==> src/rtl/fetch_decode_pkg.sv <==
// Shared definitions for the fetch/decode front end: RV32I opcodes, fetch FSM states
// and the instruction buffer entry type.
package fd_pkg;

  localparam logic [6:0] OP_LUI      = 7'b0110111;
  localparam logic [6:0] OP_AUIPC    = 7'b0010111;
  localparam logic [6:0] OP_JAL      = 7'b1101111;
  localparam logic [6:0] OP_JALR     = 7'b1100111;
  localparam logic [6:0] OP_BRANCH   = 7'b1100011;
  localparam logic [6:0] OP_LOAD     = 7'b0000011;
  localparam logic [6:0] OP_STORE    = 7'b0100011;
  localparam logic [6:0] OP_IMM      = 7'b0010011;
  localparam logic [6:0] OP_OP       = 7'b0110011;
  localparam logic [6:0] OP_MISC_MEM = 7'b0001111;
  localparam logic [6:0] OP_SYSTEM   = 7'b1110011;

  typedef enum logic [1:0] {
    StIdle,
    StReq,
    StWait
  } fetch_state_e;

  typedef struct packed {
    logic [31:0] pc;
    logic [31:0] instr;
  } fetch_entry_t;

  function automatic logic is_rv32i_opcode(input logic [6:0] opc);
    case (opc)
      OP_LUI, OP_AUIPC, OP_JAL, OP_JALR, OP_BRANCH, OP_LOAD, OP_STORE, OP_IMM, OP_OP,
      OP_MISC_MEM, OP_SYSTEM: is_rv32i_opcode = 1'b1;
      default:                is_rv32i_opcode = 1'b0;
    endcase
  endfunction

endpackage

==> src/rtl/fetch_decode_if.sv <==
// Bus bundle between fetch_decode, instruction memory and the datapath.
// Optional ILLEGAL_TRAP_EN adds the illegal-instruction flag.
interface fetch_decode_if;
  logic        imem_req;
  logic [31:0] imem_addr;
  logic        imem_gnt;
  logic        imem_rvalid;
  logic [31:0] imem_rdata;
  logic        redirect_valid;
  logic [31:0] redirect_pc;
  logic        dec_valid;
  logic        dec_ready;
  logic [31:0] dec_pc;
  logic [4:0]  rd;
  logic [4:0]  rs1;
  logic [4:0]  rs2;
  logic [6:0]  opcode;
  logic [2:0]  func3;
  logic [6:0]  func7;
  logic [31:0] imm;
  logic        reg_write;
  logic [3:0]  mem_write_enable;
  logic        store_enable;
`ifdef ILLEGAL_TRAP_EN
  logic        illegal;
`endif

  modport master (
    output imem_req, imem_addr,
    input  imem_gnt, imem_rvalid, imem_rdata,
    input  redirect_valid, redirect_pc,
    output dec_valid, dec_pc, rd, rs1, rs2, opcode, func3, func7, imm,
    output reg_write, mem_write_enable, store_enable,
`ifdef ILLEGAL_TRAP_EN
    output illegal,
`endif
    input  dec_ready
  );

  modport slave (
    input  imem_req, imem_addr,
    output imem_gnt, imem_rvalid, imem_rdata,
    output redirect_valid, redirect_pc,
    input  dec_valid, dec_pc, rd, rs1, rs2, opcode, func3, func7, imm,
    input  reg_write, mem_write_enable, store_enable,
`ifdef ILLEGAL_TRAP_EN
    input  illegal,
`endif
    output dec_ready
  );
endinterface

==> src/rtl/fetch_decode_instr_decoder.sv <==
// Combinational RV32I field/immediate/store-control decoder.
// With ILLEGAL_TRAP_EN defined it also flags illegal instructions and suppresses side effects.
module instr_decoder
  import fd_pkg::*;
(
  input  logic [31:0] instr_i,
  output logic [4:0]  rd_o,
  output logic [4:0]  rs1_o,
  output logic [4:0]  rs2_o,
  output logic [6:0]  opcode_o,
  output logic [2:0]  func3_o,
  output logic [6:0]  func7_o,
  output logic [31:0] imm_o,
  output logic        reg_write_o,
  output logic [3:0]  mem_write_enable_o,
`ifdef ILLEGAL_TRAP_EN
  output logic        illegal_o,
`endif
  output logic        store_enable_o
);

  logic [6:0] opc;
  logic       writes_rd;
  logic       is_store;
  logic [3:0] store_mask;

  assign opc      = instr_i[6:0];
  assign rd_o     = instr_i[11:7];
  assign rs1_o    = instr_i[19:15];
  assign rs2_o    = instr_i[24:20];
  assign opcode_o = opc;
  assign func3_o  = instr_i[14:12];
  assign func7_o  = instr_i[31:25];
  assign is_store = (opc == OP_STORE);

  always_comb begin
    imm_o = '0;
    case (opc)
      OP_IMM, OP_LOAD, OP_JALR: imm_o = {{20{instr_i[31]}}, instr_i[31:20]};
      OP_STORE:  imm_o = {{20{instr_i[31]}}, instr_i[31:25], instr_i[11:7]};
      OP_BRANCH: imm_o = {{20{instr_i[31]}}, instr_i[7], instr_i[30:25], instr_i[11:8], 1'b0};
      OP_LUI, OP_AUIPC: imm_o = {instr_i[31:12], 12'h000};
      OP_JAL: imm_o = {{12{instr_i[31]}}, instr_i[19:12], instr_i[20], instr_i[30:21], 1'b0};
      default: imm_o = '0;
    endcase
  end

  always_comb begin
    writes_rd = 1'b0;
    case (opc)
      OP_OP, OP_IMM, OP_LOAD, OP_LUI, OP_AUIPC, OP_JAL, OP_JALR: writes_rd = 1'b1;
      default: writes_rd = 1'b0;
    endcase
  end

  always_comb begin
    store_mask = 4'b0000;
    if (is_store) begin
      case (instr_i[14:12])
        3'b000:  store_mask = 4'b0001;
        3'b001:  store_mask = 4'b0011;
        3'b010:  store_mask = 4'b1111;
        default: store_mask = 4'b0000;
      endcase
    end
  end

`ifdef ILLEGAL_TRAP_EN
  always_comb begin
    illegal_o = !is_rv32i_opcode(opc) ||
                ((opc == OP_OP) && (instr_i[31:25] != 7'b0000000) &&
                 (instr_i[31:25] != 7'b0100000));
  end

  assign reg_write_o        = writes_rd && (instr_i[11:7] != 5'd0) && !illegal_o;
  assign store_enable_o     = is_store && !illegal_o;
  assign mem_write_enable_o = illegal_o ? 4'b0000 : store_mask;
`else
  assign reg_write_o        = writes_rd && (instr_i[11:7] != 5'd0);
  assign store_enable_o     = is_store;
  assign mem_write_enable_o = store_mask;
`endif

endmodule

==> src/rtl/fetch_decode.sv <==
// Front end: PC, single-outstanding instruction fetch, DEPTH-entry buffer, head decode.
// Define ILLEGAL_TRAP_EN to add the illegal-instruction output.
module fetch_decode
  import fd_pkg::*;
#(
  parameter logic [31:0] RESET_PC = 32'h0000_0000,
  parameter int unsigned DEPTH    = 2
) (
  input logic            clock,
  input logic            reset,
  fetch_decode_if.master bus
);

  localparam int unsigned IdxW = $clog2(DEPTH);
  localparam int unsigned PtrW = IdxW + 1;
  localparam logic [PtrW-1:0] PtrOne = PtrW'(1);
  localparam logic [PtrW-1:0] DepthP = PtrW'(DEPTH);

  fetch_state_e  state_q, state_d;
  logic [31:0]   pc_q, pc_d;
  logic          req_q, req_d;
  logic          discard_q, discard_d;
  logic [PtrW-1:0] wptr_q, wptr_d, rptr_q, rptr_d;
  fetch_entry_t  mem_q [DEPTH];
  fetch_entry_t  mem_d [DEPTH];

  logic [PtrW-1:0] count;
  logic [PtrW-1:0] count_after;
  logic          empty, full, pop, push;
  fetch_entry_t  head;
  logic [31:0]   dec_instr;

  assign count = wptr_q - rptr_q;
  assign empty = (wptr_q == rptr_q);
  assign full  = (wptr_q[PtrW-1] != rptr_q[PtrW-1]) &&
                 (wptr_q[PtrW-2:0] == rptr_q[PtrW-2:0]);
  assign pop   = !empty && bus.dec_ready;
  // Occupancy once the response in WAIT is pushed, net of any same-cycle pop.
  assign count_after = count + PtrOne - (pop ? PtrOne : '0);

  always_comb begin
    state_d   = state_q;
    pc_d      = pc_q;
    discard_d = discard_q;
    wptr_d    = wptr_q;
    rptr_d    = rptr_q;
    mem_d     = mem_q;
    push      = 1'b0;

    if (pop) rptr_d = rptr_q + PtrOne;

    case (state_q)
      StIdle: if (!full) state_d = StReq;
      StReq: begin
        if (bus.imem_gnt) begin
          pc_d    = pc_q + 32'd4;
          state_d = StWait;
        end
      end
      StWait: begin
        if (bus.imem_rvalid) begin
          if (discard_q) begin
            discard_d = 1'b0;
            state_d   = StReq;
          end else begin
            push    = 1'b1;
            state_d = (count_after < DepthP) ? StReq : StIdle;
          end
        end
      end
      default: state_d = StIdle;
    endcase

    // Redirect overrides everything above: flush, retarget, and poison any in-flight fetch.
    if (bus.redirect_valid) begin
      push   = 1'b0;
      rptr_d = wptr_q;
      pc_d   = {bus.redirect_pc[31:2], 2'b00};
      case (state_q)
        StWait: begin
          if (bus.imem_rvalid) begin
            discard_d = 1'b0;
            state_d   = StReq;
          end else begin
            discard_d = 1'b1;
            state_d   = StWait;
          end
        end
        StReq: begin
          if (bus.imem_gnt) begin
            discard_d = 1'b1;
            state_d   = StWait;
          end else begin
            state_d = StReq;
          end
        end
        default: state_d = StReq;
      endcase
    end

    if (push) begin
      mem_d[wptr_q[IdxW-1:0]] = '{pc: pc_q - 32'd4, instr: bus.imem_rdata};
      wptr_d = wptr_q + PtrOne;
    end

    req_d = (state_d == StReq);
  end

  always_ff @(posedge clock) begin
    if (!reset) begin
      state_q   <= StIdle;
      pc_q      <= RESET_PC;
      req_q     <= 1'b0;
      discard_q <= 1'b0;
      wptr_q    <= '0;
      rptr_q    <= '0;
      mem_q     <= '{default: '0};
    end else begin
      state_q   <= state_d;
      pc_q      <= pc_d;
      req_q     <= req_d;
      discard_q <= discard_d;
      wptr_q    <= wptr_d;
      rptr_q    <= rptr_d;
      mem_q     <= mem_d;
    end
  end

  assign bus.imem_req  = req_q;
  assign bus.imem_addr = pc_q;

  assign head          = mem_q[rptr_q[IdxW-1:0]];
  // Feeding zero when empty keeps every decoded field at zero without per-field gating.
  assign dec_instr     = empty ? 32'h0 : head.instr;
  assign bus.dec_valid = !empty;
  assign bus.dec_pc    = empty ? 32'h0 : head.pc;

`ifdef ILLEGAL_TRAP_EN
  logic illegal_raw;
  assign bus.illegal = illegal_raw && !empty;
`endif

  instr_decoder u_instr_decoder (
    .instr_i            (dec_instr),
    .rd_o               (bus.rd),
    .rs1_o              (bus.rs1),
    .rs2_o              (bus.rs2),
    .opcode_o           (bus.opcode),
    .func3_o            (bus.func3),
    .func7_o            (bus.func7),
    .imm_o              (bus.imm),
    .reg_write_o        (bus.reg_write),
    .mem_write_enable_o (bus.mem_write_enable),
`ifdef ILLEGAL_TRAP_EN
    .illegal_o          (illegal_raw),
`endif
    .store_enable_o     (bus.store_enable)
  );

endmodule
==> src/flat_wrapper.sv <==
// flat-port wrapper written by rule: the top's interface ports become plain ports
module fetch_decode_flat import fd_pkg::*;
#(
  parameter logic [31:0] RESET_PC = 32'h0000_0000,
  parameter int unsigned DEPTH    = 2
)
  (clock, reset, bus_imem_req, bus_imem_addr, bus_imem_gnt, bus_imem_rvalid, bus_imem_rdata, bus_redirect_valid, bus_redirect_pc, bus_dec_valid, bus_dec_pc, bus_rd, bus_rs1, bus_rs2, bus_opcode, bus_func3, bus_func7, bus_imm, bus_reg_write, bus_mem_write_enable, bus_store_enable, bus_dec_ready);
  fetch_decode_if bus_i ();
  input logic clock;
  input logic reset;
  output wire logic [$bits(bus_i.imem_req)-1:0] bus_imem_req;
  output wire logic [$bits(bus_i.imem_addr)-1:0] bus_imem_addr;
  input wire logic [$bits(bus_i.imem_gnt)-1:0] bus_imem_gnt;
  input wire logic [$bits(bus_i.imem_rvalid)-1:0] bus_imem_rvalid;
  input wire logic [$bits(bus_i.imem_rdata)-1:0] bus_imem_rdata;
  input wire logic [$bits(bus_i.redirect_valid)-1:0] bus_redirect_valid;
  input wire logic [$bits(bus_i.redirect_pc)-1:0] bus_redirect_pc;
  output wire logic [$bits(bus_i.dec_valid)-1:0] bus_dec_valid;
  output wire logic [$bits(bus_i.dec_pc)-1:0] bus_dec_pc;
  output wire logic [$bits(bus_i.rd)-1:0] bus_rd;
  output wire logic [$bits(bus_i.rs1)-1:0] bus_rs1;
  output wire logic [$bits(bus_i.rs2)-1:0] bus_rs2;
  output wire logic [$bits(bus_i.opcode)-1:0] bus_opcode;
  output wire logic [$bits(bus_i.func3)-1:0] bus_func3;
  output wire logic [$bits(bus_i.func7)-1:0] bus_func7;
  output wire logic [$bits(bus_i.imm)-1:0] bus_imm;
  output wire logic [$bits(bus_i.reg_write)-1:0] bus_reg_write;
  output wire logic [$bits(bus_i.mem_write_enable)-1:0] bus_mem_write_enable;
  output wire logic [$bits(bus_i.store_enable)-1:0] bus_store_enable;
  input wire logic [$bits(bus_i.dec_ready)-1:0] bus_dec_ready;
  assign bus_imem_req = bus_i.imem_req;
  assign bus_imem_addr = bus_i.imem_addr;
  assign bus_i.imem_gnt = bus_imem_gnt;
  assign bus_i.imem_rvalid = bus_imem_rvalid;
  assign bus_i.imem_rdata = bus_imem_rdata;
  assign bus_i.redirect_valid = bus_redirect_valid;
  assign bus_i.redirect_pc = bus_redirect_pc;
  assign bus_dec_valid = bus_i.dec_valid;
  assign bus_dec_pc = bus_i.dec_pc;
  assign bus_rd = bus_i.rd;
  assign bus_rs1 = bus_i.rs1;
  assign bus_rs2 = bus_i.rs2;
  assign bus_opcode = bus_i.opcode;
  assign bus_func3 = bus_i.func3;
  assign bus_func7 = bus_i.func7;
  assign bus_imm = bus_i.imm;
  assign bus_reg_write = bus_i.reg_write;
  assign bus_mem_write_enable = bus_i.mem_write_enable;
  assign bus_store_enable = bus_i.store_enable;
  assign bus_i.dec_ready = bus_dec_ready;
  fetch_decode #(.RESET_PC(RESET_PC), .DEPTH(DEPTH)) u_core (.clock(clock), .reset(reset), .bus(bus_i));
endmodule
==> config.mk <==
export PLATFORM = asap7
export DESIGN_NAME = fetch_decode_flat
export DESIGN_NICKNAME = d
export VERILOG_FILES = /design/src/rtl/fetch_decode_pkg.sv /design/src/rtl/fetch_decode_if.sv /design/src/rtl/fetch_decode_instr_decoder.sv /design/src/rtl/fetch_decode.sv /design/src/flat_wrapper.sv
export SDC_FILE = /design/constraint.sdc
export NUM_CORES = 1
export LEC_CHECK = 0
export ABC_AREA = 1
export ABC_CLOCK_PERIOD_IN_PS = 270
export BUFFER_PORTS_ARGS = -buffer_cell BUFx2_ASAP7_75t_R
export CAP_MARGIN = 40
export CORE_MARGIN = 2
export CORE_UTILIZATION = 52
export CORNER = BC
export CTS_BUF_LIST = BUFx8_ASAP7_75t_R BUFx16f_ASAP7_75t_R
export DETAILED_ROUTE_END_ITERATION = 8
export PLACE_DENSITY = 0.83
export SLEW_MARGIN = 20
export SYNTH_ARGS = -nofsm -noshare
export SYNTH_HDL_FRONTEND = slang
export SYNTH_SLANG_ARGS = --single-unit
==> constraint.sdc <==
# times in ps, capacitances in fF
create_clock -name clock -period 270 [get_ports clock]
set_clock_uncertainty 10 [all_clocks]
set_input_delay 54 -clock clock [delete_from_list [all_inputs] [get_ports clock]]
set_output_delay 54 -clock clock [all_outputs]
set_load 10 [all_outputs]
==> asap7_excerpts/config.mk <==
# From asap7/config.mk (excerpt)
# The design's config.mk overrides what is set with ?=.
export DONT_USE_CELLS          = *x1p*_ASAP7* *xp*_ASAP7*
export DONT_USE_CELLS          += SDF* ICG*
export IO_PLACER_H             ?= M4
export IO_PLACER_V             ?= M5
export MIN_ROUTING_LAYER       ?= M2
export MIN_CLK_ROUTING_LAYER   ?= M4
export MAX_ROUTING_LAYER       ?= M7
==> asap7_excerpts/tech.lef <==
# From asap7/lef/asap7_tech_1x_201209.lef (excerpt)
LAYER M2
  TYPE ROUTING ;
  DIRECTION HORIZONTAL ;
  WIDTH 0.018 ;
  PITCH 0.045 0.036 ;
END M2
LAYER M3
  TYPE ROUTING ;
  DIRECTION VERTICAL ;
  PITCH 0.036 ;
  WIDTH 0.018 ;
END M3
LAYER M4
  TYPE ROUTING ;
  DIRECTION HORIZONTAL ;
  PITCH 0.048 ;
  WIDTH 0.024 ;
END M4
LAYER M5
  TYPE ROUTING ;
  DIRECTION VERTICAL ;
  PITCH 0.048 ;
  WIDTH 0.024 ;
END M5
LAYER M6
  TYPE ROUTING ;
  DIRECTION HORIZONTAL ;
  PITCH 0.064 ;
  WIDTH 0.032 ;
END M6
LAYER M7
  TYPE ROUTING ;
  DIRECTION VERTICAL ;
  PITCH 0.064 ;
  WIDTH 0.032 ;
  TYPE ROUTING ;
  DIRECTION VERTICAL ;
END M7
# From asap7/lef/asap7sc7p5t_28_R_1x_220121a.lef (excerpt)
SITE asap7sc7p5t
  CLASS CORE ;
  SIZE 0.054 BY 0.270 ;
END asap7sc7p5t
==> asap7_excerpts/setRC.tcl <==
# From asap7/setRC.tcl (excerpt)
# kohm/um and fF/um, for estimates until the routed wires are extracted.
set_layer_rc -layer M2 -resistance 4.62311E-02 -capacitance 1.84542E-01
set_layer_rc -layer M3 -resistance 3.63251E-02 -capacitance 1.53955E-01
set_layer_rc -layer M4 -resistance 2.03083E-02 -capacitance 1.89434E-01
set_layer_rc -layer M5 -resistance 1.93005E-02 -capacitance 1.71593E-01
set_layer_rc -layer M6 -resistance 1.18619E-02 -capacitance 1.76146E-01
set_layer_rc -layer M7 -resistance 1.25311E-02 -capacitance 1.47030E-01
set_wire_rc -signal -resistance 3.23151E-02 -capacitance 1.73323E-01
set_wire_rc -clock -resistance 5.13971E-02 -capacitance 1.44549E-01
==> asap7_excerpts/cells.lib <==
/* An excerpt, not the whole library; the values are those that the flow read. It holds, for a
   selection of cell families, the type with the most instances after synthesis of the first run.
   Some cells of the worst setup path after layout of the first run are included. Delay tables are
   given for some arcs of that path. Units and nominal conditions, the same in each file, are given
   once. Everything else is left out. */
/* asap7/lib/NLDM/asap7sc7p5t_INVBUF_RVT_FF_nldm_220122.lib.gz */
library (asap7sc7p5t_INVBUF_RVT_FF_nldm_211120) {
  delay_model : table_lookup;
  capacitive_load_unit (1,ff);
  leakage_power_unit : "1pW";
  time_unit : "1ps";
  voltage_unit : "1V";
  nom_temperature : 0;
  nom_voltage : 0.77;
  operating_conditions (PVT_0P77V_0C) {
    process : 1;
    temperature : 0;
    voltage : 0.77;
  }
  lu_table_template (delay_template_7x7_x1) {
    variable_1 : input_net_transition;
    variable_2 : total_output_net_capacitance;
  }
  cell (BUFx10_ASAP7_75t_R) {
    area : 0.20412;
    pin (Y) {
      direction : output;
      function : "A";
      max_capacitance : 368.64;
      timing () {
        related_pin : "A";
        timing_sense : positive_unate;
        timing_type : combinational;
        cell_fall (delay_template_7x7_x1) {
          index_1 ("5, 10, 20, 40, 80, 160, 320");
          index_2 ("5.76, 11.52, 23.04, 46.08, 92.16, 184.32, 368.64");
          values ( \
            "15.8289, 17.9918, 21.5712, 27.7819, 39.3631, 62.0046, 107.095", \
            "17.4576, 19.6198, 23.202, 29.4263, 41.002, 63.6441, 108.74", \
            "20.8897, 23.0289, 26.5795, 32.8028, 44.3868, 66.9552, 112.048", \
            "26.5554, 28.781, 32.426, 38.7152, 50.2992, 72.9324, 118.001", \
            "34.4097, 36.8139, 40.6709, 47.1225, 58.8231, 81.4444, 126.449", \
            "45.3563, 47.9265, 52.1035, 58.8488, 70.7194, 93.3192, 138.369", \
            "60.7827, 63.7239, 68.4157, 75.7286, 87.9632, 110.57, 155.526" \
          );
        }
      }
    }
    pin (A) {
      direction : input;
      capacitance : 1.3354;
      rise_capacitance : 1.33381;
      fall_capacitance : 1.3354;
    }
  }
  cell (INVx3_ASAP7_75t_R) {
    area : 0.0729;
    pin (Y) {
      direction : output;
      function : "!A";
      max_capacitance : 92.16;
      timing () {
        related_pin : "A";
        timing_sense : negative_unate;
        timing_type : combinational;
        cell_rise (delay_template_7x7_x1) {
          index_1 ("5, 10, 20, 40, 80, 160, 320");
          index_2 ("1.44, 2.88, 5.76, 11.52, 23.04, 46.08, 92.16");
          values ( \
            "4.33433, 5.65107, 8.23892, 13.3623, 23.5217, 43.7981, 84.3737", \
            "5.52383, 7.24391, 9.95335, 15.153, 25.1597, 45.4934, 86.1484", \
            "7.22276, 9.47072, 13.0249, 18.538, 28.7518, 48.9035, 89.4119", \
            "9.57215, 12.661, 17.4437, 24.6843, 35.7871, 55.9873, 96.3347", \
            "12.9264, 17.0005, 23.4641, 32.9358, 47.7739, 70.1984, 110.854", \
            "17.9092, 23.2924, 31.8372, 44.9038, 64.3855, 94.2093, 139.247", \
            "25.3584, 32.4478, 43.6872, 61.1956, 87.5443, 127.245, 186.824" \
          );
        }
      }
    }
    pin (A) {
      direction : input;
      capacitance : 1.95945;
      rise_capacitance : 1.95867;
      fall_capacitance : 1.95945;
    }
  }
}
/* asap7/lib/NLDM/asap7sc7p5t_SIMPLE_RVT_FF_nldm_211120.lib.gz */
library (asap7sc7p5t_SIMPLE_RVT_FF_nldm_250407) {
  lu_table_template (delay_template_7x7) {
    variable_1 : input_net_transition;
    variable_2 : total_output_net_capacitance;
  }
  cell (NAND2x1_ASAP7_75t_R) {
    area : 0.08748;
    cell_leakage_power : 73.0228;
    leakage_power () {
      value : 73.0228;
    }
    pin (Y) {
      direction : output;
      function : "(!A) + (!B)";
      max_capacitance : 46.08;
    }
    pin (A) {
      direction : input;
      capacitance : 1.07898;
      rise_capacitance : 1.07898;
      fall_capacitance : 1.04531;
    }
    pin (B) {
      direction : input;
      capacitance : 1.08055;
      rise_capacitance : 1.07894;
      fall_capacitance : 1.08055;
    }
  }
  cell (NAND2x2_ASAP7_75t_R) {
    area : 0.1458;
    pin (Y) {
      direction : output;
      function : "(!A) + (!B)";
      max_capacitance : 92.16;
      timing () {
        related_pin : "B";
        timing_sense : negative_unate;
        timing_type : combinational;
        cell_rise (delay_template_7x7) {
          index_1 ("5, 10, 20, 40, 80, 160, 320");
          index_2 ("1.44, 2.88, 5.76, 11.52, 23.04, 46.08, 92.16");
          values ( \
            "6.34255, 8.44249, 12.4331, 20.1678, 35.4578, 65.9191, 126.773", \
            "7.92297, 10.0419, 14.0515, 21.8378, 37.182, 67.673, 128.519", \
            "10.1703, 12.9648, 17.418, 25.23, 40.6147, 71.1516, 132.055", \
            "13.4707, 17.103, 22.9483, 32.1045, 47.5638, 78.1597, 139.102", \
            "18.4065, 23.1983, 30.8732, 42.9056, 61.3501, 92.3147, 153.208", \
            "26.0384, 32.2279, 42.4121, 58.3301, 82.613, 119.963, 181.664", \
            "38.362, 46.5426, 59.8287, 80.7345, 113.105, 162.384, 237.035" \
          );
        }
      }
    }
    pin (A) {
      direction : input;
      capacitance : 2.09909;
      rise_capacitance : 2.09909;
      fall_capacitance : 2.03619;
    }
    pin (B) {
      direction : input;
      capacitance : 2.22176;
      rise_capacitance : 2.21795;
      fall_capacitance : 2.22176;
    }
  }
  cell (NOR2x1_ASAP7_75t_R) {
    area : 0.08748;
    cell_leakage_power : 45.8729;
    leakage_power () {
      value : 45.8729;
    }
    pin (Y) {
      direction : output;
      function : "(!A * !B)";
      max_capacitance : 46.08;
    }
    pin (A) {
      direction : input;
      capacitance : 1.08944;
      rise_capacitance : 1.05275;
      fall_capacitance : 1.08944;
    }
    pin (B) {
      direction : input;
      capacitance : 1.10419;
      rise_capacitance : 1.10419;
      fall_capacitance : 1.10223;
    }
  }
}
/* asap7/lib/NLDM/asap7sc7p5t_SEQ_RVT_FF_nldm_220123.lib */
library (asap7sc7p5t_SEQ_RVT_FF_nldm_220123) {
  cell (DFFHQNx1_ASAP7_75t_R) {
    area : 0.2916;
    leakage_power () {
      value : 150.698;
    }
    pin (QN) {
      direction : output;
      function : "IQN";
      max_capacitance : 46.08;
    }
    pin (CLK) {
      direction : input;
      capacitance : 0.52201;
      rise_capacitance : 0.517449;
      fall_capacitance : 0.52201;
    }
    pin (D) {
      direction : input;
      capacitance : 0.62135;
      rise_capacitance : 0.62135;
      fall_capacitance : 0.619256;
    }
    ff (IQN,IQNN) {
      clocked_on : "CLK";
      next_state : "!D";
    }
  }
}
# Cells and area after synthesis of the first run, for the excerpt's cell types
# synth_cell_usage
cell,count,area_um2
DFFHQNx1,161,46.948
NOR2x1,153,13.384
NAND2x1,117,10.235
NAND2x2,19,2.770
INVx3,2,0.146
other types (34),690,68.234
all cells,1142,141.718

# Slew, load and delay along the final worst setup path of the first run
# Loads are pin plus wire capacitance. Wire resistance can move a delay away from a plain table lookup.
# layout_launch
path_type,register -> output
launch_clock_arrival_ps,58.2
# layout_arcs
cell,pins,edge_in_out,wire_delay_in_ps,input_slew_ps,fanout,load_fF,arc_delay_ps
DFFHQNx2,CLK->QN,rise->fall,0.0,9.7,3,3.94,47.7
XNOR2x1,A->Y,fall->fall,0.3,24.5,2,3.38,23.7
NAND2x2,B->Y,fall->rise,0.4,21.4,4,8.91,21.6
BUFx6f,A->Y,rise->rise,1.0,34.4,2,3.25,17.9
NAND2x2,B->Y,rise->fall,0.5,7.7,2,3.02,7.5
INVx3,A->Y,fall->rise,0.4,11.1,3,3.27,7.7
AND3x4,A->Y,rise->rise,0.4,9.8,2,3.79,20.9
NAND2x2,B->Y,rise->fall,0.7,12.4,4,5.38,11.3
NAND2x2,B->Y,fall->rise,0.3,16.5,4,4.82,14.4
OAI21x1,A2->Y,rise->fall,0.9,20.8,2,3.10,13.8
BUFx10,A->Y,fall->fall,0.3,19.8,6,14.49,23.0
NAND2x2,B->Y,fall->rise,2.5,16.0,1,1.56,9.4
BUFx6f,A->Y,rise->rise,0.2,12.2,1,10.59,16.2
# layout_path_end
arrival_ps,303.6
required_time_ps,206.0
slack_ps,-97.6

==> results of run 1 <==
synth_stat cells (all sizes together), types with 3 or more instances:
master	count
OR2	4
AOI21	87
AO22	11
OA211	58
AO32	6
AND2	43
BUF	93
NOR3	5
NAND3	10
NAND2	136
XOR2	25
DFFHQN	161
AO21	88
OAI21	32
AOI22	12
INV	77
NOR2	158
OA21	99
AND3	25
OR4	3
layout make-up:
type	instances	area share
flip-flops and latches	161	0.249
repair buffers	339	0.215
inverters	77	0.0196
well taps	120	0.0186
clock inverters	11	0.00348
clock buffers	21	0.0342
multi-input cells	812	0.459
tie cells	4	0.000928
report_power, final:
group | switching (mW) | internal [mW] | leakage [nW]
combinational | 0.284 | 0.231 | 109
sequential | 0.0247 | 0.928 | 26.6
clock | 0.401 | 0.693 | 6.88
total | 0.710 | 1.85 | 143
metal layers:
layer / vias up / wire length (um)
M1: 4344 / -
M2: 6200 / 1290
M3: 807 / 1920
M4: 119 / 480
M5: 0 / 135
M6: 0 / 0
M7: - / 0
worst max-delay path: stages, from the launching register on:
cell,delay (ps)
DFFHQNx2_ASAP7_75t_R,48
XNOR2x1_ASAP7_75t_R,24
NAND2x2_ASAP7_75t_R,22
BUFx6f_ASAP7_75t_R,18
NAND2x2_ASAP7_75t_R,8
INVx3_ASAP7_75t_R,8
AND3x4_ASAP7_75t_R,21
NAND2x2_ASAP7_75t_R,11
NAND2x2_ASAP7_75t_R,14
OAI21x1_ASAP7_75t_R,14
BUFx10_ASAP7_75t_R,23
NAND2x2_ASAP7_75t_R,9
BUFx6f_ASAP7_75t_R,16
worst max path at each step:
stage / endpoint / slack [ps] / cells past startpoint
after floorplan: bus_mem_write_enable[3] / -45 / 9
after global placement: bus_imm[20] / -42 / 12
after detailed placement: bus_imm[20] / -45 / 12
after CTS: bus_imm[28] / -96 / 12
after global routing: bus_imm[28] / -107 / 12
final: bus_imm[28] / -98 / 12
cells by family (layout without fill, tap and decap cells):
kind of cell           after synthesis  after routing
AO/OA/AOI/OAI                      396            396
AND/OR/NAND/NOR                    387            389
buffers and inverters              170            448
flip-flops                         161            161
XOR/XNOR                            27             27
other                                1              4
registers in the layout, indices dropped and copies added, names as in the netlist:
signal / cells
u_core.state_q: 2
u_core.rptr_q: 2
u_core.bus.imem_addr: 30
u_core.wptr_q: 2
u_core.discard_q: 1
u_core.mem_q: 124
cell usage in the layout (no fill, tap or decap), types with 3 or more instances in the layout:
master                count
DFFHQNx1_ASAP7_75t_R    158
OR2x2_ASAP7_75t_R         3
NAND2x1_ASAP7_75t_R     109
OA211x2_ASAP7_75t_R      58
AO22x2_ASAP7_75t_R        4
BUFx12f_ASAP7_75t_R      29
BUFx3_ASAP7_75t_R        66
INVx3_ASAP7_75t_R         4
BUFx2_ASAP7_75t_R       115
INVx1_ASAP7_75t_R        69
NAND2x2_ASAP7_75t_R      27
BUFx16f_ASAP7_75t_R      19
TIELOx1_ASAP7_75t_R       4
AO22x1_ASAP7_75t_R        7
AOI22x1_ASAP7_75t_R      12
AND2x2_ASAP7_75t_R       27
XOR2x2_ASAP7_75t_R       25
AND3x4_ASAP7_75t_R        3
NAND3x1_ASAP7_75t_R       9
OR4x1_ASAP7_75t_R         3
AO21x1_ASAP7_75t_R       87
OAI21x1_ASAP7_75t_R      32
NOR2x1_ASAP7_75t_R      143
AO32x1_ASAP7_75t_R        6
BUFx6f_ASAP7_75t_R      126
DFFHQNx2_ASAP7_75t_R      3
INVx2_ASAP7_75t_R        11
OA21x2_ASAP7_75t_R       99
NOR2x2_ASAP7_75t_R       17
NOR3x1_ASAP7_75t_R        5
AND3x1_ASAP7_75t_R       21
AND2x4_ASAP7_75t_R       16
AOI21x1_ASAP7_75t_R      87
timing repair:
item,CTS,global route
gates cloned,10,1
pin swaps,18,23
resized for setup,393,46
endpoints found under the setup margin,101,101
hold endpoints to repair,13,3
hold buffers,13,3
setup buffers,25,27
==> impl_metrics.sql, run 1 <==
INSERT INTO impl_metrics (metric_group, metric, value, unit) VALUES
('outcome', 'run_status', 'finished, violations left', ''),
('outcome', 'violations', 'setup timing', ''),
('yosys', 'synth.ff_latch_count', '161', ''),
('hold_path', 'min-delay-path-class', 'input pin to flop', ''),
('yosys', 'area_fraction_in_compound_gates_after_synthesis', '0.302', ''),
('yosys', 'ys_dominant_reg_cell', 'DFFHQNx1_ASAP7_75t_R', ''),
('worst_setup_path', 'critPathCaptureType', 'primary output', ''),
('sta', 'timing.final.hold_violations', '0', ''),
('sta', 'final_setup_violation_count', '99', ''),
('floorplan', 'die_height', '20.5', 'um'),
('routing', 'detail_route.first_pass.iterations', '4', ''),
('global_routing', 'grt_first_pass_wirelength', '5530', 'um'),
('routing', 'route.detailed.drc', '0', ''),
('place', 'portBuffers', '199', ''),
('final_layout', 'total_non_filler_cell_area_in_the_finished_layout', '189', 'um2'),
('place', 'post-dp-hpwl', '2510', 'um'),
('floorplan', 'die_width', '20.5', 'um'),
('worst_setup_path', 'r2r_setup_slack', '4', 'ps'),
('power_and_ir_drop', 'p_total', '2.56', 'mW'),
('sta', 'grt_setup_unrepaired', 'yes', ''),
('routing', 'postRouteAntennaNets', '0', ''),
('worst_setup_path', 'timing.critical_path.required', '206', 'ps'),
('yosys', 'synth_top_cells_by_area', 'DFFHQNx1_ASAP7_75t_R, NOR2x1_ASAP7_75t_R, NAND2x1_ASAP7_75t_R, AOI21x1_ASAP7_75t_R, OA21x2_ASAP7_75t_R', ''),
('final_layout', 'fill_cells', '1091', ''),
('yosys', 'yosys.area.top_type_share', '0.331', ''),
('global_routing', 'grt_use_total', '0.102', ''),
('worst_setup_path', 'r2r_cells', '12', ''),
('clock_network', 'numClockSinks', '161', ''),
('global_routing', 'grt_start_max_net_pins', '87', ''),
('floorplan', 'floorplan.rows', '60', ''),
('routing', 'drt_wl_total', '3820', 'um'),
('worst_setup_path', 'crit_path_max_fanout', '6', ''),
('final_layout', 'layout.core_utilization', '0.709', ''),
('clock_network', 'clkLatencyLatePin', '60', 'ps'),
('yosys', 'number_of_synthesis_warnings', '1', ''),
('final_layout', 'sequential_cell_area', '47.0', 'um2'),
('clock_network', 'clock_tree_from_tritoncts', 'built', ''),
('place', 'place_inst', '1442', ''),
('sta', 'setup_tns', '-6765', 'ps'),
('yosys', 'post_synthesis_cells', '1142', ''),
('sta', 'finalWorstSetupSlack', '-97.6', 'ps'),
('clock_network', 'cts_clk_pin_slew_worst_paths', '10', 'ps'),
('final_layout', 'antenna_diodes', '0', ''),
('hold_path', 'whs_endpoint', 'u_core.mem_q[5]$_SDFFE_PN0P_', ''),
('final_layout', 'final_net_count', '1482', ''),
('yosys', 'post_synth_xor_area_fraction', '0.0308', ''),
('global_routing', 'groute.layer.m2.usage', '0.224', ''),
('hold_path', 'holdPathStages', '2', ''),
('worst_setup_path', 'crit_type', 'flop to primary output', ''),
('yosys', 'async_flop_share', '0', ''),
('routing', 'vias', '11500', ''),
('clock_network', 'clk_path_buf_depth', '2', ''),
('global_routing', 'globalRoutem3Util', '0.210', ''),
('place', 'routabilityCongestion', '0.564', ''),
('sta', 'final_max_slew_viol_count', '0', ''),
('global_routing', 'top_usage_layer', 'M2', ''),
('worst_setup_path', 'rr_startpoint', 'u_core.rptr_q[0]$_SDFFE_PN0P_', ''),
('sta', 'max_clock_freq', '2720', 'MHz'),
('worst_setup_path', 'cp-start-kind', 'flop', ''),
('routing', 'route.detailed.wl_per_inst', '2.47', 'um'),
('routing', 'first_iter_violations', '214', ''),
('power_and_ir_drop', 'total_leakage_power', '143', 'nW'),
('floorplan', 'die_area', '421', 'um2'),
('yosys', 'synth.yosys.seq_area_share', '0.331', ''),
('clock_network', 'h_tree_levels', '4', ''),
('worst_setup_path', 'cp-startpoint', 'u_core.rptr_q[0]$_SDFFE_PN0P_', ''),
('sta', 'slew-limit-headroom', '0.618', ''),
('sta', 'finalHoldWorstSlack', '1.77', 'ps'),
('yosys', 'synthDominantAreaCellType', 'DFFHQNx1_ASAP7_75t_R', ''),
('floorplan', 'starting_density_of_the_core', '0.533', ''),
('power_and_ir_drop', 'p_per_area', '13600', 'nW/um2');
Power figures use the tool's default switching activity.
==> run 2, diff against run 1 <==
Settings changed: RECOVER_POWER from default to 100.
==> run 2 against run 1 <==
  * Worst hold slack better by 0.069 ps
  * Highest routed layer unchanged
  * Sequential cell count is the same
  * The run still ends with setup timing unresolved
  * Die area stayed put
==> impl_metrics.sql, run 2 (synthesis results as in run 1) <==
INSERT INTO impl_metrics (metric_group, metric, value, unit) VALUES
('clock_network', 'clk_path_buf_depth', '2', ''),
('clock_network', 'h_tree_levels', '4', ''),
('global_routing', 'grt_first_pass_wirelength', '5530', 'um'),
('outcome', 'run_status', 'finished, violations left', ''),
('routing', 'drt_wl_total', '3840', 'um'),
('final_layout', 'post_synthesis_to_final_layout_area_growth', '32.5', '%'),
('global_routing', 'grt_remaining_overflow', '0', ''),
('power_and_ir_drop', 'total_leakage_power', '141', 'nW'),
('sta', 'finalWorstSetupSlack', '-97.7', 'ps'),
('routing', 'm4WireLength', '489', 'um'),
('worst_setup_path', 'critPathCaptureType', 'primary output', ''),
('final_layout', 'total_non_filler_cell_area_in_the_finished_layout', '188', 'um2'),
('worst_setup_path', 'crit_path_max_fanout', '10', ''),
('place', 'detailedPlace.worstSlack', '-45.1', 'ps'),
('sta', 'layout_min_cycle_time', '368', 'ps'),
('place', 'routabilityCongestion', '0.564', ''),
('worst_setup_path', 'crit_top_cell', 'NAND2x2_ASAP7_75t_R', ''),
('final_layout', 'largest_register_ff_count', '124', ''),
('worst_setup_path', 'timing.critical_path.buf_inv', '4', ''),
('global_routing', 'grt_start_max_net_pins', '87', ''),
('routing', 'detail_route.first_pass.iterations', '4', ''),
('final_layout', 'layoutNonFillerInstCount', '1545', ''),
('worst_setup_path', 'cp-startpoint', 'u_core.rptr_q[0]$_SDFFE_PN0P_', ''),
('outcome', 'violations', 'setup timing', ''),
('sta', 'timing_worst_slew_pin_value', '191', 'ps'),
('sta', 'final_max_slew_viol_count', '0', ''),
('worst_setup_path', 'worst_path_dominant_cell_family', 'buffers and inverters', ''),
('final_layout', 'final_cell_mix', 'DFFHQNx1_ASAP7_75t_R, NOR2x1_ASAP7_75t_R, BUFx2_ASAP7_75t_R', ''),
('final_layout', 'mostFrequentLayoutCell', 'DFFHQNx1_ASAP7_75t_R', ''),
('sta', 'timing.final.crit_share', '1.36', ''),
('sta', 'grt_setup_unrepaired', 'yes', ''),
('clock_network', 'clock_tree_from_tritoncts', 'built', ''),
('floorplan', 'die_width', '20.5', 'um'),
('place', 'placed_instance_area', '161', 'um2'),
('clock_network', 'cts_root_buf', 'BUFx8_ASAP7_75t_R', ''),
('sta', 'setup_tns', '-6864', 'ps'),
('job', 'max_cap_viol_count', '0', ''),
('global_routing', 'grt_use_total', '0.102', ''),
('worst_setup_path', 'r2r_setup_slack', '-7', 'ps'),
('worst_setup_path', 'worstPathCellList', 'BUFx3 -> BUFx6f -> NAND2x1 -> OA21x2 -> AO21x1 -> AND2x4 -> NAND2x2 -> NAND2x2 -> OAI21x1 -> BUFx10 -> NAND2x2 -> BUFx6f', ''),
('clock_network', 'clkLatencyLatePin', '60', 'ps'),
('sta', 'finalHoldWorstSlack', '1.84', 'ps'),
('clock_network', 'numClockSinks', '161', ''),
('floorplan', 'starting_density_of_the_core', '0.533', ''),
('clock_network', 'cts_clk_pin_slew_worst_paths', '10', 'ps'),
('global_routing', 'grt_pass1_vias', '10400', ''),
('power_and_ir_drop', 'vdd_drop_max', '9.42', 'mV'),
('floorplan', 'die_height', '20.5', 'um'),
('sta', 'final_setup_violation_count', '126', ''),
('hold_path', 'min-delay-path-class', 'input pin to flop', ''),
('routing', 'postRouteAntennaNets', '0', ''),
('final_layout', 'antenna_diodes', '0', ''),
('floorplan', 'floorplan.rows', '60', ''),
('worst_setup_path', 'cp-start-kind', 'flop', ''),
('routing', 'vias', '11500', ''),
('place', 'place_inst', '1442', ''),
('routing', 'routed_wire_length_on_m3', '1920', 'um'),
('routing', 'route.detailed.drc', '0', ''),
('worst_setup_path', 'cpMaxStageDelayCell', 'DFFHQNx2_ASAP7_75t_R', ''),
('routing', 'route.detailed.wl_per_inst', '2.48', 'um'),
('worst_setup_path', 'crit_type', 'flop to primary output', ''),
('power_and_ir_drop', 'p_per_area', '13600', 'nW/um2'),
('floorplan', 'pin_count', '206', ''),
('sta', 'slew-limit-headroom', '0.404', ''),
('final_layout', 'final_net_count', '1482', ''),
('worst_setup_path', 'timing.critical_path.required', '206', 'ps'),
('routing', 'first_iter_violations', '248', ''),
('place', 'post-dp-hpwl', '2510', 'um'),
('clock_network', 'cts-buffers-inserted', '17', ''),
('sta', 'timing.final.hold_violations', '0', ''),
('final_layout', 'registers.top_by_ff_count', 'u_core.mem_q', ''),
('worst_setup_path', 'cp.arrival', '304', 'ps'),
('worst_setup_path', 'critical-path-max-stage-delay', '48', 'ps'),
('routing', 'drt-m2-wl', '1290', 'um'),
('worst_setup_path', 'rr_startpoint', 'u_core.state_q[1]$_SDFF_PN0_', ''),
('sta', 'max_clock_freq', '2720', 'MHz'),
('hold_path', 'hp-start', 'bus_imem_rdata[5]', ''),
('routing', 'detail_route.vias_per_cell', '7.43', ''),
('floorplan', 'die_area', '421', 'um2'),
('place', 'portBuffers', '199', ''),
('final_layout', 'layout-drive-gt1-share', '0.461', ''),
('floorplan', 'placeableCoreArea', '266', 'um2');
==> run 2: changes by cell type in the layout (fill, tap and decap cells not counted), moves of 3 or more <==
cell / before / now
BUFx2_ASAP7_75t_R: 115 / 124
BUFx3_ASAP7_75t_R: 66 / 61
BUFx6f_ASAP7_75t_R: 126 / 121
INVx1_ASAP7_75t_R: 69 / 74
INVx2_ASAP7_75t_R: 11 / 7
NAND2x1_ASAP7_75t_R: 109 / 112
NAND2x2_ASAP7_75t_R: 27 / 24
==> run 2: stage by stage <==
stage / utilization / power, mW
finish: 0.706 / 2.56
global route: 0.706 / 2.61
CTS: 0.694 / 2.54
detailed placement: 0.606 / 1.38
global placement: 0.606 / 1.38
floorplan: - / 1.30
==> run 2: final timing paths <==
check	endpoint	depth (start not counted)
setup reg to reg	u_core.mem_q[75]$_SDFFE_PN0P_	7
hold / removal	u_core.mem_q[5]$_SDFFE_PN0P_	2
setup / recovery	bus_imm[28]	12
hold reg to reg	u_core.mem_q[98]$_SDFFE_PN0P_	1
==> run 2: worst register-to-register path, stage by stage (launching register included) <==
cell,delay (ps)
DFFHQNx1_ASAP7_75t_R,42
INVx1_ASAP7_75t_R,12
AND3x1_ASAP7_75t_R,24
AND3x1_ASAP7_75t_R,27
AND2x2_ASAP7_75t_R,18
BUFx2_ASAP7_75t_R,60
OA21x2_ASAP7_75t_R,57
OA21x2_ASAP7_75t_R,16
==> run 2: area by class of cell <==
cell class              instances  area (um2)
clock buffers                  21        6.44
clock inverters                11       0.656
fillers                      1111        78.1
inverters                      77        3.62
multi-input cells             812        86.2
flip-flops and latches        161        47.0
well taps                     120        3.50
tie cells                       4       0.175
repair buffers                339        40.2
==> run 2: layer usage <==
layer | vias to the layer above | share of wire | global-route usage
M2 | 6173 | 0.34 | 0.224
M1 | 4345 | - | -
M5 | 0 | 0.036 | 0.0218
M3 | 844 | 0.50 | 0.210
M6 | 0 | 0 | 0
M7 | - | 0 | 0
M4 | 125 | 0.13 | 0.0396
==> run 2: report_power, final <==
part / switching (mW) / internal [mW]
Sequential: 0.0246 / 0.928
Clock: 0.401 / 0.693
Combinational: 0.284 / 0.229
==> run 2: timing repair <==
action                                 CTS  global route
setup endpoints to repair              101           101
hold buffers                            13             3
resized for setup                      393            46
setup buffers                           25            27
pin swaps                               18            23
endpoints found under the hold margin   13             3
gates cloned                            10             1
==> run 3, diff against run 2 <==
Settings changed: ABC_AREA 1 to 0, CORE_UTILIZATION 52 to 51, PLACE_DENSITY 0.83 to 0.82.
==> run 3 against run 2 <==
  * The flow still finishes with violations (setup timing)
  * Fmax up 3.6%
  * Final area is 5.5% lower
  * Count of clock-buffer cells in the layout fell by 2
  * Synthesized cell count down 1.7%
  * Worst hold slack better by 0.24 ps
  * First-iteration DRC count rose by 49%
  * Non-clock buffer count shrank 25
  * Core utilization down 1.8 points
  * Die area decreased by 2.0%
  * Clock power rose by 4%
  * Cell count fell by 5.2%
  * Critical path type unchanged
  * Largest power group unchanged
==> impl_metrics.sql, run 3 <==
INSERT INTO impl_metrics (metric_group, metric, value, unit) VALUES
('outcome', 'run_status', 'finished, violations left', ''),
('outcome', 'violations', 'setup timing', ''),
('floorplan', 'floorplan.rows', '59', ''),
('yosys', 'avgSynthCellArea', '0.121', 'um2'),
('clock_network', 'cts_clk_pin_slew_worst_paths', '13', 'ps'),
('sta', 'grt_setup_unrepaired', 'yes', ''),
('sta', 'final_setup_violation_count', '100', ''),
('worst_setup_path', 'worstPathCellList', 'BUFx6f -> AND2x4 -> AO21x1 -> AND5x2 -> BUFx6f -> AO32x1 -> OA21x2 -> AO21x2 -> BUFx6f', ''),
('place', 'detailedPlace.worstSlack', '-38.4', 'ps'),
('final_layout', 'antenna_diodes', '0', ''),
('sta', 'max_clock_freq', '2820', 'MHz'),
('yosys', 'synth.ff_latch_count', '161', ''),
('final_layout', 'fill_cells', '1098', ''),
('sta', 'finalWorstSetupSlack', '-84.8', 'ps'),
('power_and_ir_drop', 'p_total', '2.41', 'mW'),
('power_and_ir_drop', 'p_per_area', '13600', 'nW/um2'),
('floorplan', 'placeableCoreArea', '258', 'um2'),
('sta', 'timing.final.hold_violations', '0', ''),
('global_routing', 'grt_first_pass_wirelength', '5460', 'um'),
('final_layout', 'final_net_count', '1404', ''),
('sta', 'layout_min_cycle_time', '355', 'ps'),
('sta', 'slew-limit-headroom', '0.686', ''),
('yosys', 'synth.distinct_cells', '37', ''),
('final_layout', 'largest_register_ff_count', '124', ''),
('final_layout', 'post_synthesis_to_final_layout_area_growth', '30.9', '%'),
('routing', 'drt_wl_total', '3740', 'um'),
('routing', 'vias', '11400', ''),
('floorplan', 'die_height', '20.3', 'um'),
('yosys', 'synth.yosys.seq_area_share', '0.346', ''),
('yosys', 'synth_common_cells', 'DFFHQNx1_ASAP7_75t_R, OA211x2_ASAP7_75t_R, NAND2x1_ASAP7_75t_R', ''),
('hold_path', 'hp-start', 'bus_redirect_pc[16]', ''),
('clock_network', 'clk_path_buf_depth', '2', ''),
('sta', 'timing_worst_slew_pin_value', '100', 'ps'),
('power_and_ir_drop', 'total_leakage_power', '146', 'nW'),
('worst_setup_path', 'crit_top_cell', 'BUFx6f_ASAP7_75t_R', ''),
('worst_setup_path', 'cp.arrival', '291', 'ps'),
('worst_setup_path', 'cpMaxStageDelayCell', 'DFFHQNx2_ASAP7_75t_R', ''),
('yosys', 'synth_top_cells_by_area', 'DFFHQNx1_ASAP7_75t_R, OA211x2_ASAP7_75t_R, NAND2x1_ASAP7_75t_R, BUFx2_ASAP7_75t_R, AO21x1_ASAP7_75t_R', ''),
('sta', 'final_max_slew_viol_count', '0', ''),
('worst_setup_path', 'timing.critical_path.required', '206', 'ps'),
('yosys', 'yosys.area.top_type_share', '0.346', ''),
('final_layout', 'registers.top_by_ff_count', 'u_core.mem_q', ''),
('clock_network', 'cts-buffers-inserted', '17', ''),
('yosys', 'async_flop_share', '0', ''),
('yosys', 'post_synthesis_cells', '1123', ''),
('clock_network', 'cts_root_buf', 'BUFx8_ASAP7_75t_R', ''),
('clock_network', 'clock_tree_from_tritoncts', 'built', ''),
('job', 'max_cap_viol_count', '0', ''),
('final_layout', 'layoutNonFillerInstCount', '1465', ''),
('yosys', 'number_of_synthesis_warnings', '1', ''),
('global_routing', 'grt_start_max_net_pins', '62', ''),
('clock_network', 'cts_hold_repair.buffers', '0', ''),
('yosys', 'synth.cell_area', '136', 'um2'),
('place', 'placed_instance_area', '154', 'um2'),
('worst_setup_path', 'cp-start-kind', 'flop', ''),
('clock_network', 'clkLatencyLatePin', '63', 'ps'),
('clock_network', 'h_tree_levels', '4', ''),
('routing', 'first_iter_violations', '369', ''),
('place', 'routabilityCongestion', '0.549', ''),
('clock_network', 'numClockSinks', '161', ''),
('global_routing', 'grt_use_total', '0.102', ''),
('place', 'place_inst', '1404', ''),
('global_routing', 'grt_remaining_overflow', '0', ''),
('floorplan', 'die_width', '20.3', 'um'),
('routing', 'route.detailed.wl_per_inst', '2.56', 'um'),
('yosys', 'ys_dominant_reg_cell', 'DFFHQNx1_ASAP7_75t_R', ''),
('final_layout', 'final_cell_mix', 'DFFHQNx1_ASAP7_75t_R, OA211x2_ASAP7_75t_R, NAND2x1_ASAP7_75t_R', ''),
('hold_path', 'min-delay-path-class', 'input pin to flop', ''),
('floorplan', 'die_area', '412', 'um2'),
('final_layout', 'total_non_filler_cell_area_in_the_finished_layout', '177', 'um2'),
('global_routing', 'grt_pass1_vias', '10200', ''),
('floorplan', 'pin_count', '206', ''),
('final_layout', 'layout-drive-gt1-share', '0.514', ''),
('worst_setup_path', 'crit_type', 'flop to primary output', ''),
('worst_setup_path', 'cp-startpoint', 'u_core.rptr_q[0]$_SDFFE_PN0P_', ''),
('worst_setup_path', 'critPathCaptureType', 'primary output', ''),
('routing', 'detail_route.first_pass.iterations', '4', ''),
('routing', 'detail_route.vias_per_cell', '7.76', ''),
('worst_setup_path', 'rr_startpoint', 'u_core.bus.imem_addr[7]$_SDFFE_PN0P_', ''),
('power_and_ir_drop', 'vdd_drop_max', '7.83', 'mV'),
('final_layout', 'mostFrequentLayoutCell', 'DFFHQNx1_ASAP7_75t_R', ''),
('sta', 'finalHoldWorstSlack', '2.09', 'ps'),
('floorplan', 'starting_density_of_the_core', '0.525', ''),
('final_layout', 'multi_input_area', '76.5', 'um2'),
('place', 'post-dp-hpwl', '2460', 'um'),
('routing', 'route.detailed.drc', '0', ''),
('final_layout', 'sequential_cell_area', '47.0', 'um2'),
('sta', 'timing.final.crit_share', '1.31', ''),
('worst_setup_path', 'crit_path_max_fanout', '8', ''),
('place', 'portBuffers', '199', ''),
('yosys', 'synth.most_common_cell', 'DFFHQNx1_ASAP7_75t_R', ''),
('yosys', 'synthDominantAreaCellType', 'DFFHQNx1_ASAP7_75t_R', ''),
('routing', 'postRouteAntennaNets', '0', ''),
('worst_setup_path', 'critical-path-max-stage-delay', '52', 'ps');
run 3: cell count changes in the layout (fill, tap and decap cells not counted), moves of 24 or more:
cell,delta
AND2x2_ASAP7_75t_R,+30
OA21x2_ASAP7_75t_R,-78
AOI21x1_ASAP7_75t_R,-81
OR3x1_ASAP7_75t_R,+44
INVx1_ASAP7_75t_R,+34
AND3x1_ASAP7_75t_R,+34
XOR2x2_ASAP7_75t_R,-24
NOR2x1_ASAP7_75t_R,-116
OAI21x1_ASAP7_75t_R,-27
OA211x2_ASAP7_75t_R,+87
XNOR2x2_ASAP7_75t_R,+45
run 3: where the power goes:
part	total, mW	switching, mW	internal, mW
clock network	1.13	0.460	0.669
logic	0.337	0.181	0.156
registers	0.942	0.0189	0.924
total	2.41	0.659	1.75
run 3: path summary, 6_finish.rpt:
path,slack (ps),depth (start not counted),endpoint
hold reg to reg,40,2,u_core.state_q[0]$_SDFF_PN0_
setup reg to reg,8,6,u_core.bus.imem_addr[27]$_SDFFE_PN0P_
setup / recovery,-85,9,bus_imm[19]
hold / removal,2,3,u_core.bus.imem_addr[16]$_SDFFE_PN0P_
run 3: routing by layer:
layer  vias to the layer above  GRT usage  wire [um]
M1                        4237          -          -
M2                        6086      0.221       1270
M3                         889      0.205       1810
M4                         154     0.0430        514
M5                           0     0.0289        156
M6                           0          0          0
M7                           -          0          0
run 3: metrics by stage:
| step | util | setup TNS, ps |
|---|---|---|
| after floorplan | - | -1417 |
| after global placement | 0.596 | -1107 |
| after detailed placement | 0.596 | -1205 |
| after CTS | 0.679 | -5049 |
| after global routing | 0.688 | -6371 |
| final | 0.688 | -5840 |
run 3: area by class of cell:
| type | instances | share of cell area |
|---|---|---|
| multi-input cells | 726 | 0.431 |
| flip-flops and latches | 161 | 0.265 |
| repair buffers | 314 | 0.210 |
| clock buffers | 19 | 0.0335 |
| inverters | 110 | 0.0278 |
| well taps | 118 | 0.0194 |
| clock inverters | 13 | 0.0123 |
| tie cells | 4 | 0.000986 |
run 3: logic make-up (layout without fill, tap and decap cells):
group | count (synthesis) | after routing | share of synthesized area
XOR/XNOR | 48 | 48 | 0.0570
AND/OR/NAND/NOR | 387 | 388 | 0.259
flip-flops | 161 | 161 | 0.346
other | 1 | 4 | 0.000323
AO/OA/AOI/OAI | 289 | 290 | 0.232
buffers and inverters | 237 | 456 | 0.106
run 3: repair_timing:
action                                  4_1_cts  5_1_grt
gates resized for setup                     380       37
endpoints found under the setup margin      100      101
setup buffers                                11       13
pin swaps                                    26       28
cloned                                        7        3
run 3: worst max-delay path, delay by kind of cell, from the launching register on:
kind | cells | cell delay (ps)
compound gates | 4 | 94
flops | 1 | 52
buf+inv | 3 | 48
simple gates | 2 | 34
